==> src/rtl/bcd_scan_decoder.sv <==
// rtl/bcd_scan_decoder.sv - BCD one-hot decoder with digit buffer and 7-seg scan (optional clr: BCD_SCAN_DECODER_CLR_EN)
module bcd_scan_decoder #(
    parameter int SCAN_DIV = 100000,
    parameter int NDIG     = 8
) (
    input  logic            clk,
    input  logic            rst_n,
`ifdef BCD_SCAN_DECODER_CLR_EN
    input  logic            clr,
`endif
    input  logic            d_valid,
    input  logic [3:0]      d,
    output logic [9:0]      y,
    output logic            err,
    output logic [3:0]      cnt,
    output logic [6:0]      cn,
    output logic [NDIG-1:0] an
);

    localparam int PW = (SCAN_DIV > 1) ? $clog2(SCAN_DIV) : 1;
    localparam int IW = (NDIG > 1) ? $clog2(NDIG) : 1;
    localparam logic [PW-1:0] PRE_LAST = PW'(SCAN_DIV - 1);
    localparam logic [IW-1:0] IDX_LAST = IW'(NDIG - 1);
    localparam logic [3:0]    CNT_MAX  = 4'(NDIG);

    logic [PW-1:0]          pre_q, pre_d;
    logic [IW-1:0]          idx_q, idx_d;
    logic [NDIG-1:0][3:0]   buf_q, buf_d;
    logic [3:0]             cnt_q, cnt_d;
    logic [9:0]             y_q, y_d;
    logic                   err_q, err_d;
    logic [6:0]             cn_q, cn_d;
    logic [NDIG-1:0]        an_q, an_d;
    logic                   clr_w;

`ifdef BCD_SCAN_DECODER_CLR_EN
    assign clr_w = clr;
`else
    assign clr_w = 1'b0;
`endif

    // Segment pattern {g..a}, active low.
    function automatic logic [6:0] seg(input logic [3:0] v);
        case (v)
            4'd0:    seg = 7'b1000000;
            4'd1:    seg = 7'b1111001;
            4'd2:    seg = 7'b0100100;
            4'd3:    seg = 7'b0110000;
            4'd4:    seg = 7'b0011001;
            4'd5:    seg = 7'b0010010;
            4'd6:    seg = 7'b0000010;
            4'd7:    seg = 7'b1111000;
            4'd8:    seg = 7'b0000000;
            4'd9:    seg = 7'b0010000;
            default: seg = 7'b1111111;
        endcase
    endfunction

    always_comb begin
        pre_d = pre_q;
        idx_d = idx_q;
        buf_d = buf_q;
        cnt_d = cnt_q;
        y_d   = y_q;
        err_d = err_q;
        an_d  = '1;
        cn_d  = 7'h7F;

        if (pre_q == PRE_LAST) begin
            pre_d = '0;
            idx_d = (idx_q == IDX_LAST) ? '0 : idx_q + 1'b1;
        end else begin
            pre_d = pre_q + 1'b1;
        end

        if (clr_w) begin
            buf_d = '0;
            cnt_d = '0;
            y_d   = '0;
            err_d = 1'b0;
        end else if (d_valid) begin
            if (d <= 4'd9) begin
                y_d   = 10'd1 << d;
                err_d = 1'b0;
                buf_d = {buf_q[NDIG-2:0], d};
                cnt_d = (cnt_q == CNT_MAX) ? cnt_q : cnt_q + 1'b1;
            end else begin
                y_d   = '0;
                err_d = 1'b1;
            end
        end

        // Display follows the registered state, so it lags any change by one cycle.
        if (4'(idx_q) < cnt_q) begin
            an_d = ~(NDIG'(1) << idx_q);
            cn_d = seg(buf_q[idx_q]);
        end
    end

    always_ff @(posedge clk) begin
        if (!rst_n) begin
            pre_q <= '0;
            idx_q <= '0;
            buf_q <= '0;
            cnt_q <= '0;
            y_q   <= '0;
            err_q <= 1'b0;
            an_q  <= '1;
            cn_q  <= 7'h7F;
        end else begin
            pre_q <= pre_d;
            idx_q <= idx_d;
            buf_q <= buf_d;
            cnt_q <= cnt_d;
            y_q   <= y_d;
            err_q <= err_d;
            an_q  <= an_d;
            cn_q  <= cn_d;
        end
    end

    assign y   = y_q;
    assign err = err_q;
    assign cnt = cnt_q;
    assign cn  = cn_q;
    assign an  = an_q;

endmodule

==> config.mk <==
export PLATFORM = ihp-sg13g2
export DESIGN_NAME = bcd_scan_decoder
export DESIGN_NICKNAME = d
export VERILOG_FILES = /design/src/rtl/bcd_scan_decoder.sv
export SDC_FILE = /design/constraint.sdc
export NUM_CORES = 1
export LEC_CHECK = 0
export ABC_AREA = 1
export BUFFER_PORTS_ARGS = -buffer_cell sg13g2_buf_2
export CAP_MARGIN = 0
export CORE_MARGIN = 24
export CORE_UTILIZATION = 55
export CTS_CLUSTER_SIZE = 6
export DETAILED_ROUTE_END_ITERATION = 16
export PLACE_DENSITY = 0.79
export SYNTH_ARGS = -nofsm -noshare
export SYNTH_HDL_FRONTEND = slang
export SYNTH_SLANG_ARGS = --single-unit
==> constraint.sdc <==
create_clock -name clk -period 2.3 [get_ports clk]
set_input_delay 0.115 -clock clk [delete_from_list [all_inputs] [get_ports clk]]
set_output_delay 0.115 -clock clk [all_outputs]
set_load 0.005 [all_outputs]
After elaboration in Yosys (flattened, before gate mapping)
Memories as Yosys holds them, arrays and structs flattened. A register that Yosys moved wholly into a read port is not among the register bits.
Index checks and enable logic that the tools add are counted.
{ "totals": {"reg_bits": 75, "rom_bits": 112, "in_bits": 7, "out_inout_bits": 30, "wordCells": 39, "n_memories": 1} }
{ "memory_table": {"columns": ["name", "words", "word_bits", "rd", "rd_clocked_by_memory_dff", "write_ports", "line", "rtl"], "rows": [
  ["(name not given)", 16, 7, 1, 1, 0, "44", "case (v)"]
]} }
{ "op_classes": {"n_addsub": 3, "order_cmp": 3, "n_eq_ne": 3, "shifts": 2, "mux": 5, "bitwise": 3, "reduce_logical": 5} }
{ "ops": {"columns": ["cell", "n"], "rows": [
  ["adder 17 x 1 -> 17 bit (second input constant)", 1],
  ["== test 17 bit (second input constant)", 1],
  ["binary-select mux 4 bit (select 3 bit)", 1],
  ["two-way mux 10 bit", 1],
  ["left shift 1 x 4 -> 10 bit (first input constant)", 1],
  ["inverter 8 bit", 1],
  ["left shift 1 x 3 -> 8 bit (first input constant)", 1],
  ["adder 4 x 1 -> 4 bit (second input constant)", 1],
  ["== test 4 bit (second input constant)", 1],
  ["<= comparator 4 bit (second input constant)", 1],
  ["less-than comparator 3 x 4 -> 1 bit", 1],
  ["less-than comparator 3 x 4 -> 1 bit (second input constant)", 1],
  ["two-way mux 4 bit", 1],
  ["AND reduction 2 bit", 2],
  ["adder 3 x 1 -> 3 bit (second input constant)", 1],
  ["== test 3 bit (second input constant)", 1],
  ["two-way mux 3 bit", 1],
  ["AND reduction 3 bit", 1],
  ["inverter 1 bit", 2],
  ["OR reduction 2 bit", 1],
  ["logical NOT 1 bit", 1],
  ["two-way mux 1 bit", 1]
]} }

Logic depth before layout (Yosys ltp)
Gate-level depths: netlist (run 1).
{ "depth": {"depth_word": 3, "mapped_depth": 11, "ltp_nobuf": 10} }

Least setup slack after synthesis (run 1)
Ideal clock, no wire load.
{ "synth_timing": {"path_kind": "register to register", "startpoint": "reg pre_q[0]", "endpoint": "reg pre_q[16]", "setup_time_ns": 0.119, "arrival_ns": 1.201, "required_time_ns": 2.181, "slack_ns": 0.979, "path_stages_with_launch": 10, "path_buffers": 0, "period_less_slack_ns": 1.321, "cell_sequence": "dfrbpq_1 nand2_2 nor3_2 nand4_1 nor3_2 nand4_1 nor3_2 nand2_2 nand2b_2 nor2b_2"} }
{ "synth_between": {"elab_chain_len": 2, "elab_cells_between_ends": 3, "cone_classes": "add/sub: 1; eq/ne: 1; reduce/logical: 1"} }
{ "synth_rtl": {"columns": ["item", "line", "rtl"], "rows": [
  ["start, declared", "26", "logic [PW-1:0] pre_q, pre_d;"],
  ["start signal, assigned", "111", "pre_q <= pre_d;"],
  ["parallel branches: the longest is 2 deep, another holds adder 17 x 1 -> 17 bit", null, null]
]} }
Several ways; the timed one is not identified.
A chain may end at the register's enable or synchronous reset.

Final worst setup path (run 1)
Ends and elaborated chain as after synthesis.

==> impl_metrics.yaml, run 1 <==
run_status:
  status: "finished, violations left"
  violations: "fanout limit"
layout:
  mostFrequentLayoutCells: "dfrbpq_1, tiehi, inv_1"
  finalNetCount: 574
  antennaDiodeCount: 0
  area_growth_pct: 23.0
  fin_area_sq_um: 8270
  drive_gt1_frac: 0.104
hold_path:
  hold_depth: 3
  hold_path_startpoint: "d[1]"
  hold_end: "y[3]"
  hold_class: "primary input to register"
cts:
  cts_tree: "built"
  clockRootBuffer: "buf_4"
  clkSinkCount: 82
  cts.clk_slew.worst_paths_ns: 0.04
  cts_resized: 0
  cts_inserted_buffers: 17
  clkLatencyLatePin_ns: 0.33
  h-tree-depth: 4
  cts_buffer_depth: 2
die:
  ios: 37
  die_area_sq_um: 25100
  rows: 28
  core_area_sq_um: 11700
  die_w_um: 159
  tap_cells: 0
  fp.dieH_um: 159
  start_util: 0.575
setup_path:
  critPathKind: "register to register"
  crit_chain: "nand2_2 -> nor3_2 -> nand4_1 -> nor3_2 -> nand4_1 -> nor3_2 -> nand2_2 -> nand2b_2 -> nor2b_2"
  crit_arrival_ns: 1.81
  cp_common_cell: "nor3_2"
  ff2ff_setup_slack_ns: 0.70
  end_kind: "register"
  r2r-end: "pre_q[16]"
  r2r_cells: 9
  worstPathMaxFanout: 5
  critPathBufInv: 0
  cp_top_family: "simple AND/OR/NAND/NOR gates"
  cp_slowest_stage_delay_ns: 0.24
  r2r_start: "pre_q[0]"
  cp_num_cells: 9
  worstPathRequired_ns: 2.52
  critPathSlowestCell: "nand4_1"
  worstSetupStartpointType: "register"
drt:
  vias_per_cell: 5.31
  drc_errors: 0
  vias: 3072
  drtAntennaViolNets: 0
  first_pass_iters: 4
  wl_per_cell_um: 19.2
  drt_iter0_markers: 200
  wirelength_mm: 11.1
place:
  place.gp.congestion: 0.499
  place_area_sq_um: 7720
  dp_hpwl_mm: 8.69
  port_buffers: 36
timing:
  layout_min_cycle_time_ns: 1.60
  tns_ns: 0
  setup_viol: 0
  hold_violations: 0
  drv_fanout: 1
  slew_headroom: 0.873
  clock_skew_ns: 0.00308
  slew_violations: 0
  rsz0062_at_grt: "no"
  period_share: 0.694
  fmax_ghz: 0.627
  worst_pin_slew_ns: 0.320
power_and_ir_drop:
  peakVddDrop_uv: 5670
  p_int_mw: 2.57
  switchingPower_mw: 0.502
  combPwrFrac: 0.050
  pwr_density_cell_nw_per_um2: 371
  p_seq_frac: 0.651
  p_clk_frac: 0.299
  swShare: 0.164
  p_leak_nw: 257
grt:
  grt_pass1_wl_mm: 18.6
  grtUsageTotal: 0.0633
  antenna_found_initial: 0
  grt_overflow: 0
  grt_pass1_vias: 3032
  grt_max_degree: 17
run:
  cap_violations: 0
synth:
  syn-instance-count: 415
  syn_area_sq_um: 6720
  synth_seq_cells: 82
  ys_warn_count: 1
  synth.distinct_cells: 24
  yosysSeqAreaShare: 0.597
  syn_avg_cell_area_sq_um: 16.2
how the worst max path moves through the flow:
stage | startpoint | slack (ns) | to
3_3_place_gp | pre_q[0] | 0.79 | pre_q[16]
2_1_floorplan | pre_q[0] | 0.98 | pre_q[16]
4_1_cts | pre_q[0] | 0.71 | pre_q[16]
5_1_grt | pre_q[0] | 0.53 | pre_q[16]
3_5_place_dp | pre_q[0] | 0.72 | pre_q[16]
6_report | pre_q[0] | 0.70 | pre_q[16]
tightest hold or removal path, cell delays in order:
cell and delay [ns]:
buf_2 0.09, nand4_1 0.06, a21oi_1 0.05
metrics by stage:
stage | worst slack (ns) | hold slack, ns | cells | power, mW | util
after global routing | 0.531 | 0.0224 | 579 | 3.18 | 0.708
after floorplan | 0.979 | 0.218 | 496 | 2.11 | -
final | 0.705 | 0.0232 | 579 | 3.07 | 0.708
after detailed placement | 0.722 | 0.276 | 543 | 2.16 | 0.661
after global placement | 0.792 | 0.272 | 543 | 2.16 | 0.661
after CTS | 0.710 | 0.0135 | 579 | 3.09 | 0.708
flip-flops by register name, summed over array words and instances, names as in the netlist:
register / count
an: 8
buf_q: 32
cn: 7
cnt: 4
err: 1
idx_q: 3
pre_q: 17
y: 10
cells in the mapped netlist:
| cell type | n | area share |
|---|---|---|
| a21oi_1 | 48 | 0.065 |
| a221oi_1 | 1 | 0.0022 |
| a22oi_1 | 16 | 0.026 |
| and2_1 | 1 | 0.0013 |
| and4_1 | 1 | 0.0022 |
| buf_1 | 16 | 0.017 |
| dfrbpq_1 | 82 | 0.60 |
| inv_1 | 67 | 0.054 |
| nand2_1 | 37 | 0.040 |
| nand2_2 | 2 | 0.0032 |
| nand2b_1 | 2 | 0.0027 |
| nand2b_2 | 1 | 0.0022 |
| nand3_1 | 23 | 0.031 |
| nand4_1 | 8 | 0.013 |
| nor2_1 | 42 | 0.045 |
| nor2b_1 | 1 | 0.0013 |
| nor2b_2 | 1 | 0.0019 |
| nor3_1 | 20 | 0.027 |
| nor3_2 | 3 | 0.0073 |
| nor4_1 | 2 | 0.0032 |
| o21ai_1 | 37 | 0.050 |
| or2_1 | 1 | 0.0013 |
| tiehi | 1 | 0.0011 |
| xnor2_1 | 2 | 0.0043 |
kinds of logic (layout without fill, tap and decap cells):
kind of cell	count (synthesis)	in the layout	synth area share
compound gates	102	102	0.143
xor+xnor	2	2	0.00432
buf+inv	83	166	0.0715
flops	82	82	0.597
other cells	1	82	0.00108
simple gates	145	145	0.183
layer usage:
| layer | vias to the layer above | track usage | wire [um] |
|---|---|---|---|
| Metal5 | - | 0 | 0 |
| Metal4 | 0 | 0.00193 | 407 |
| Metal3 | 65 | 0.0888 | 4430 |
| Metal2 | 1333 | 0.172 | 6310 |
| Metal1 | 1674 | - | - |
power groups by stage:
stage | clock network [mW] | logic [mW] | registers (mW)
final | 0.918 | 0.153 | 2.00
after floorplan | 0 | 0.0989 | 2.01
after global placement | 0 | 0.141 | 2.02
after global routing | 0.999 | 0.179 | 2.00
after CTS | 0.939 | 0.152 | 2.00
after detailed placement | 0 | 0.147 | 2.02
layout make-up:
cell class | count | area (sq um)
inverter | 67 | 365
clock inverter | 14 | 76.2
tie | 82 | 595
clock buffer | 17 | 392
sequential | 82 | 4020
fill | 541 | 3420
multi-input combinational | 249 | 2220
timing repair buffer | 68 | 604
repair_timing:
action / CTS / global route
hold endpoints to repair: 9 / 0
hold buffers: 5 / 0
setup buffers: 0 / 0
No activity file was read; power rests on OpenSTA's default activity.
==> run 2: changes to the inputs <==
- ABC_AREA: 1 -> 0
- CORE_UTILIZATION: 55 -> 53
- clock period: 2.3 -> 1.3 ns (I/O delays scaled with it)
==> impl_metrics.yaml, run 2 <==
run_status:
  status: "finished, violations left"
  violations: "fanout limit"
place:
  place_area_sq_um: 8060
  dp_hpwl_mm: 8.46
  place.gp.congestion: 0.506
  port_buffers: 36
  place_ws_ns: -0.0405
grt:
  use_metal4: 0
  grt_pass1_vias: 3171
  grt_overflow: 0
  grtUsageTotal: 0.0609
  grt_pass1_wl_mm: 18.7
  busiest_layer: "Metal2"
  antenna_found_initial: 0
  grt_use_metal3: 0.0947
  grt_max_degree: 17
  gr-usage-metal2: 0.156
setup_path:
  crit_arrival_ns: 1.45
  r2r_start: "idx_q[1]"
  critPathSlowestCell: "a221oi_1"
  critPathBufInv: 2
  worstPathRequired_ns: 1.51
  ff2ff_setup_slack_ns: 0.06
  worstPathMaxFanout: 7
  worstSetupStartpointType: "register"
  cp_common_cell: "buf_1"
  cp_slowest_stage_delay_ns: 0.25
  critPathKind: "register to register"
  crit_chain: "buf_1 -> mux2_1 -> o21ai_1 -> a221oi_1 -> buf_1 -> a21o_1 -> a21oi_1"
  r2r-end: "cn[0]"
  cp_top_family: "compound AO/OA/AOI/OAI gates"
  end_kind: "register"
  r2r_cells: 7
timing:
  clock_skew_ns: 0.00786
  drv_fanout: 1
  holdWs_ns: 0.0269
  fmax_ghz: 0.807
  hold_violations: 0
  layout_min_cycle_time_ns: 1.24
  fin_ws_ns: 0.0610
  period_share: 0.953
  rsz0062_at_grt: "yes"
  setup_viol: 0
  slew_violations: 0
  slew_headroom: 0.880
  worst_pin_slew_ns: 0.301
synth:
  yosysTopAreaCell: "dfrbpq_1"
  synth-simple-area-share: 0.205
  netlist_top_cells_count: "dfrbpq_1, nand2_1, nor2_1"
  yosysSeqAreaShare: 0.572
  synth_area_leaders: "dfrbpq_1, nand2_1, a21oi_1, nor2_1, xnor2_1"
  syn_area_sq_um: 7020
  synth.distinct_cells: 31
  synth.most_common_cell: "dfrbpq_1"
  synth_top_area_frac: 0.572
  syn-instance-count: 396
  synth_xor_area_frac: 0.0413
  muxShareOfSynthArea: 0.0398
  synth_comb_area_leader: "simple AND/OR/NAND/NOR gates"
  synth_seq_cells: 82
  ys_warn_count: 1
  synth-main-ff-cell: "dfrbpq_1"
  synth-compound-area-share: 0.0989
  syn_avg_cell_area_sq_um: 17.7
layout:
  drive_gt1_frac: 0.125
  fin_area_sq_um: 8680
  regMostFlops: "buf_q"
  final_common_cell: "tiehi"
  mostFrequentLayoutCells: "tiehi, dfrbpq_1, nand2_1"
  finalNetCount: 570
  finish.utilization: 0.690
  area_growth_pct: 23.6
  largest_reg_flops: 32
  antennaDiodeCount: 0
power_and_ir_drop:
  swShare: 0.155
  total_power_mw: 5.26
  pwr_density_cell_nw_per_um2: 606
  p_leak_nw: 285
  peakVddDrop_uv: 10300
  combPwrFrac: 0.042
  p_int_mw: 4.44
  p_clk_frac: 0.308
  switchingPower_mw: 0.817
  p_seq_frac: 0.650
cts:
  clkLatencyLatePin_ns: 0.34
  clockRootBuffer: "buf_4"
  cts_tree: "built"
  h-tree-depth: 4
  cts.clk_slew.worst_paths_ns: 0.04
  cts_inserted_buffers: 17
  cts_buffer_depth: 2
  clkSinkCount: 82
die:
  die_area_sq_um: 26600
  ios: 37
  fp.dieH_um: 163
  die_w_um: 163
  core_area_sq_um: 12600
  rows: 29
  tap_cells: 0
  start_util: 0.559
hold_path:
  hold_depth: 5
  hold_class: "primary input to register"
  hold_path_startpoint: "d[3]"
  hold_end: "buf_q[3]"
drt:
  route.metal4.wl_um: 147
  drtAntennaViolNets: 0
  first_pass_iters: 4
  vias_per_cell: 5.36
  wl_metal2_mm: 6.07
  vias: 3082
  metal3_wirelength_mm: 4.99
  wl_per_cell_um: 19.5
  wirelength_mm: 11.2
  drt_iter0_markers: 220
  drc_errors: 0
run:
  cap_violations: 0
## run 2: cell types whose count changed after synthesis, sizes merged, moves of 9 or more
cell   change
nand2     +38
xnor2     +11
nand3     -11
o21ai     -22
inv       -55
nor3       -9
## run 2: power groups by stage
| stage | combinational, mW | sequential, mW | clock (mW) |
|---|---|---|---|
| finish | 0.222 | 3.42 | 1.62 |
| global route | 0.252 | 3.42 | 1.77 |
| CTS | 0.216 | 3.42 | 1.66 |
| detailed placement | 0.205 | 3.45 | 0 |
| global placement | 0.199 | 3.45 | 0 |
| floorplan | 0.123 | 3.45 | 0 |
## run 2: cells by family after synthesis
kind of cell / after synthesis
buffers and inverters: 33
XOR/XNOR: 20
other: 1
multiplexers: 11
AO/OA/AOI/OAI: 72
AND/OR/NAND/NOR: 177
flip-flops: 82
## run 2: routing by layer
metal,vias up,part of all wire
Metal5,-,0
Metal4,0,0.013
Metal3,39,0.45
Metal1,1675,-
Metal2,1368,0.54
## run 2: worst max path at each step
stage	from	endpoint	slack (ns)	cells after the start
2_1_floorplan	idx_q[0]	cn[3]	0.11	7
3_3_place_gp	idx_q[1]	cn[3]	0.006	7
3_5_place_dp	idx_q[1]	cn[3]	-0.04	7
4_1_cts	idx_q[0]	cn[3]	0.01	7
5_1_grt	idx_q[1]	cn[3]	-0.02	7
6_report	idx_q[1]	cn[0]	0.06	7
## run 2: final cells by class
cell class	count	area, sq um
flip-flops and latches	82	4020
fillers	612	3900
multi-input cells	280	2730
repair buffers	88	800
tie cells	82	595
clock buffers	17	392
clock inverters	14	76.2
inverters	12	65.3
## run 2: what timing repair did
item | in CTS | in global routing
endpoints found under the setup margin | 3 | 13
cloned | 0 | 0
resized for setup | 2 | 10
pin swaps | 1 | 7
hold buffers | 5 | 0
hold endpoints to repair | 13 | 0
setup buffers | 0 | 4
## run 2: worst min-delay path, delay by kind of cell
| family | cells | cell delay (ns) |
|---|---|---|
| simple gates | 2 | 0.10 |
| buf+inv | 2 | 0.11 |
| compound gates | 1 | 0.05 |
## run 2: stage by stage
step,TNS (ns),instances
after global placement,0,535
after global routing,-0.0509,575
final,0,575
after detailed placement,-0.0613,535
after floorplan,0,477
after CTS,0,571
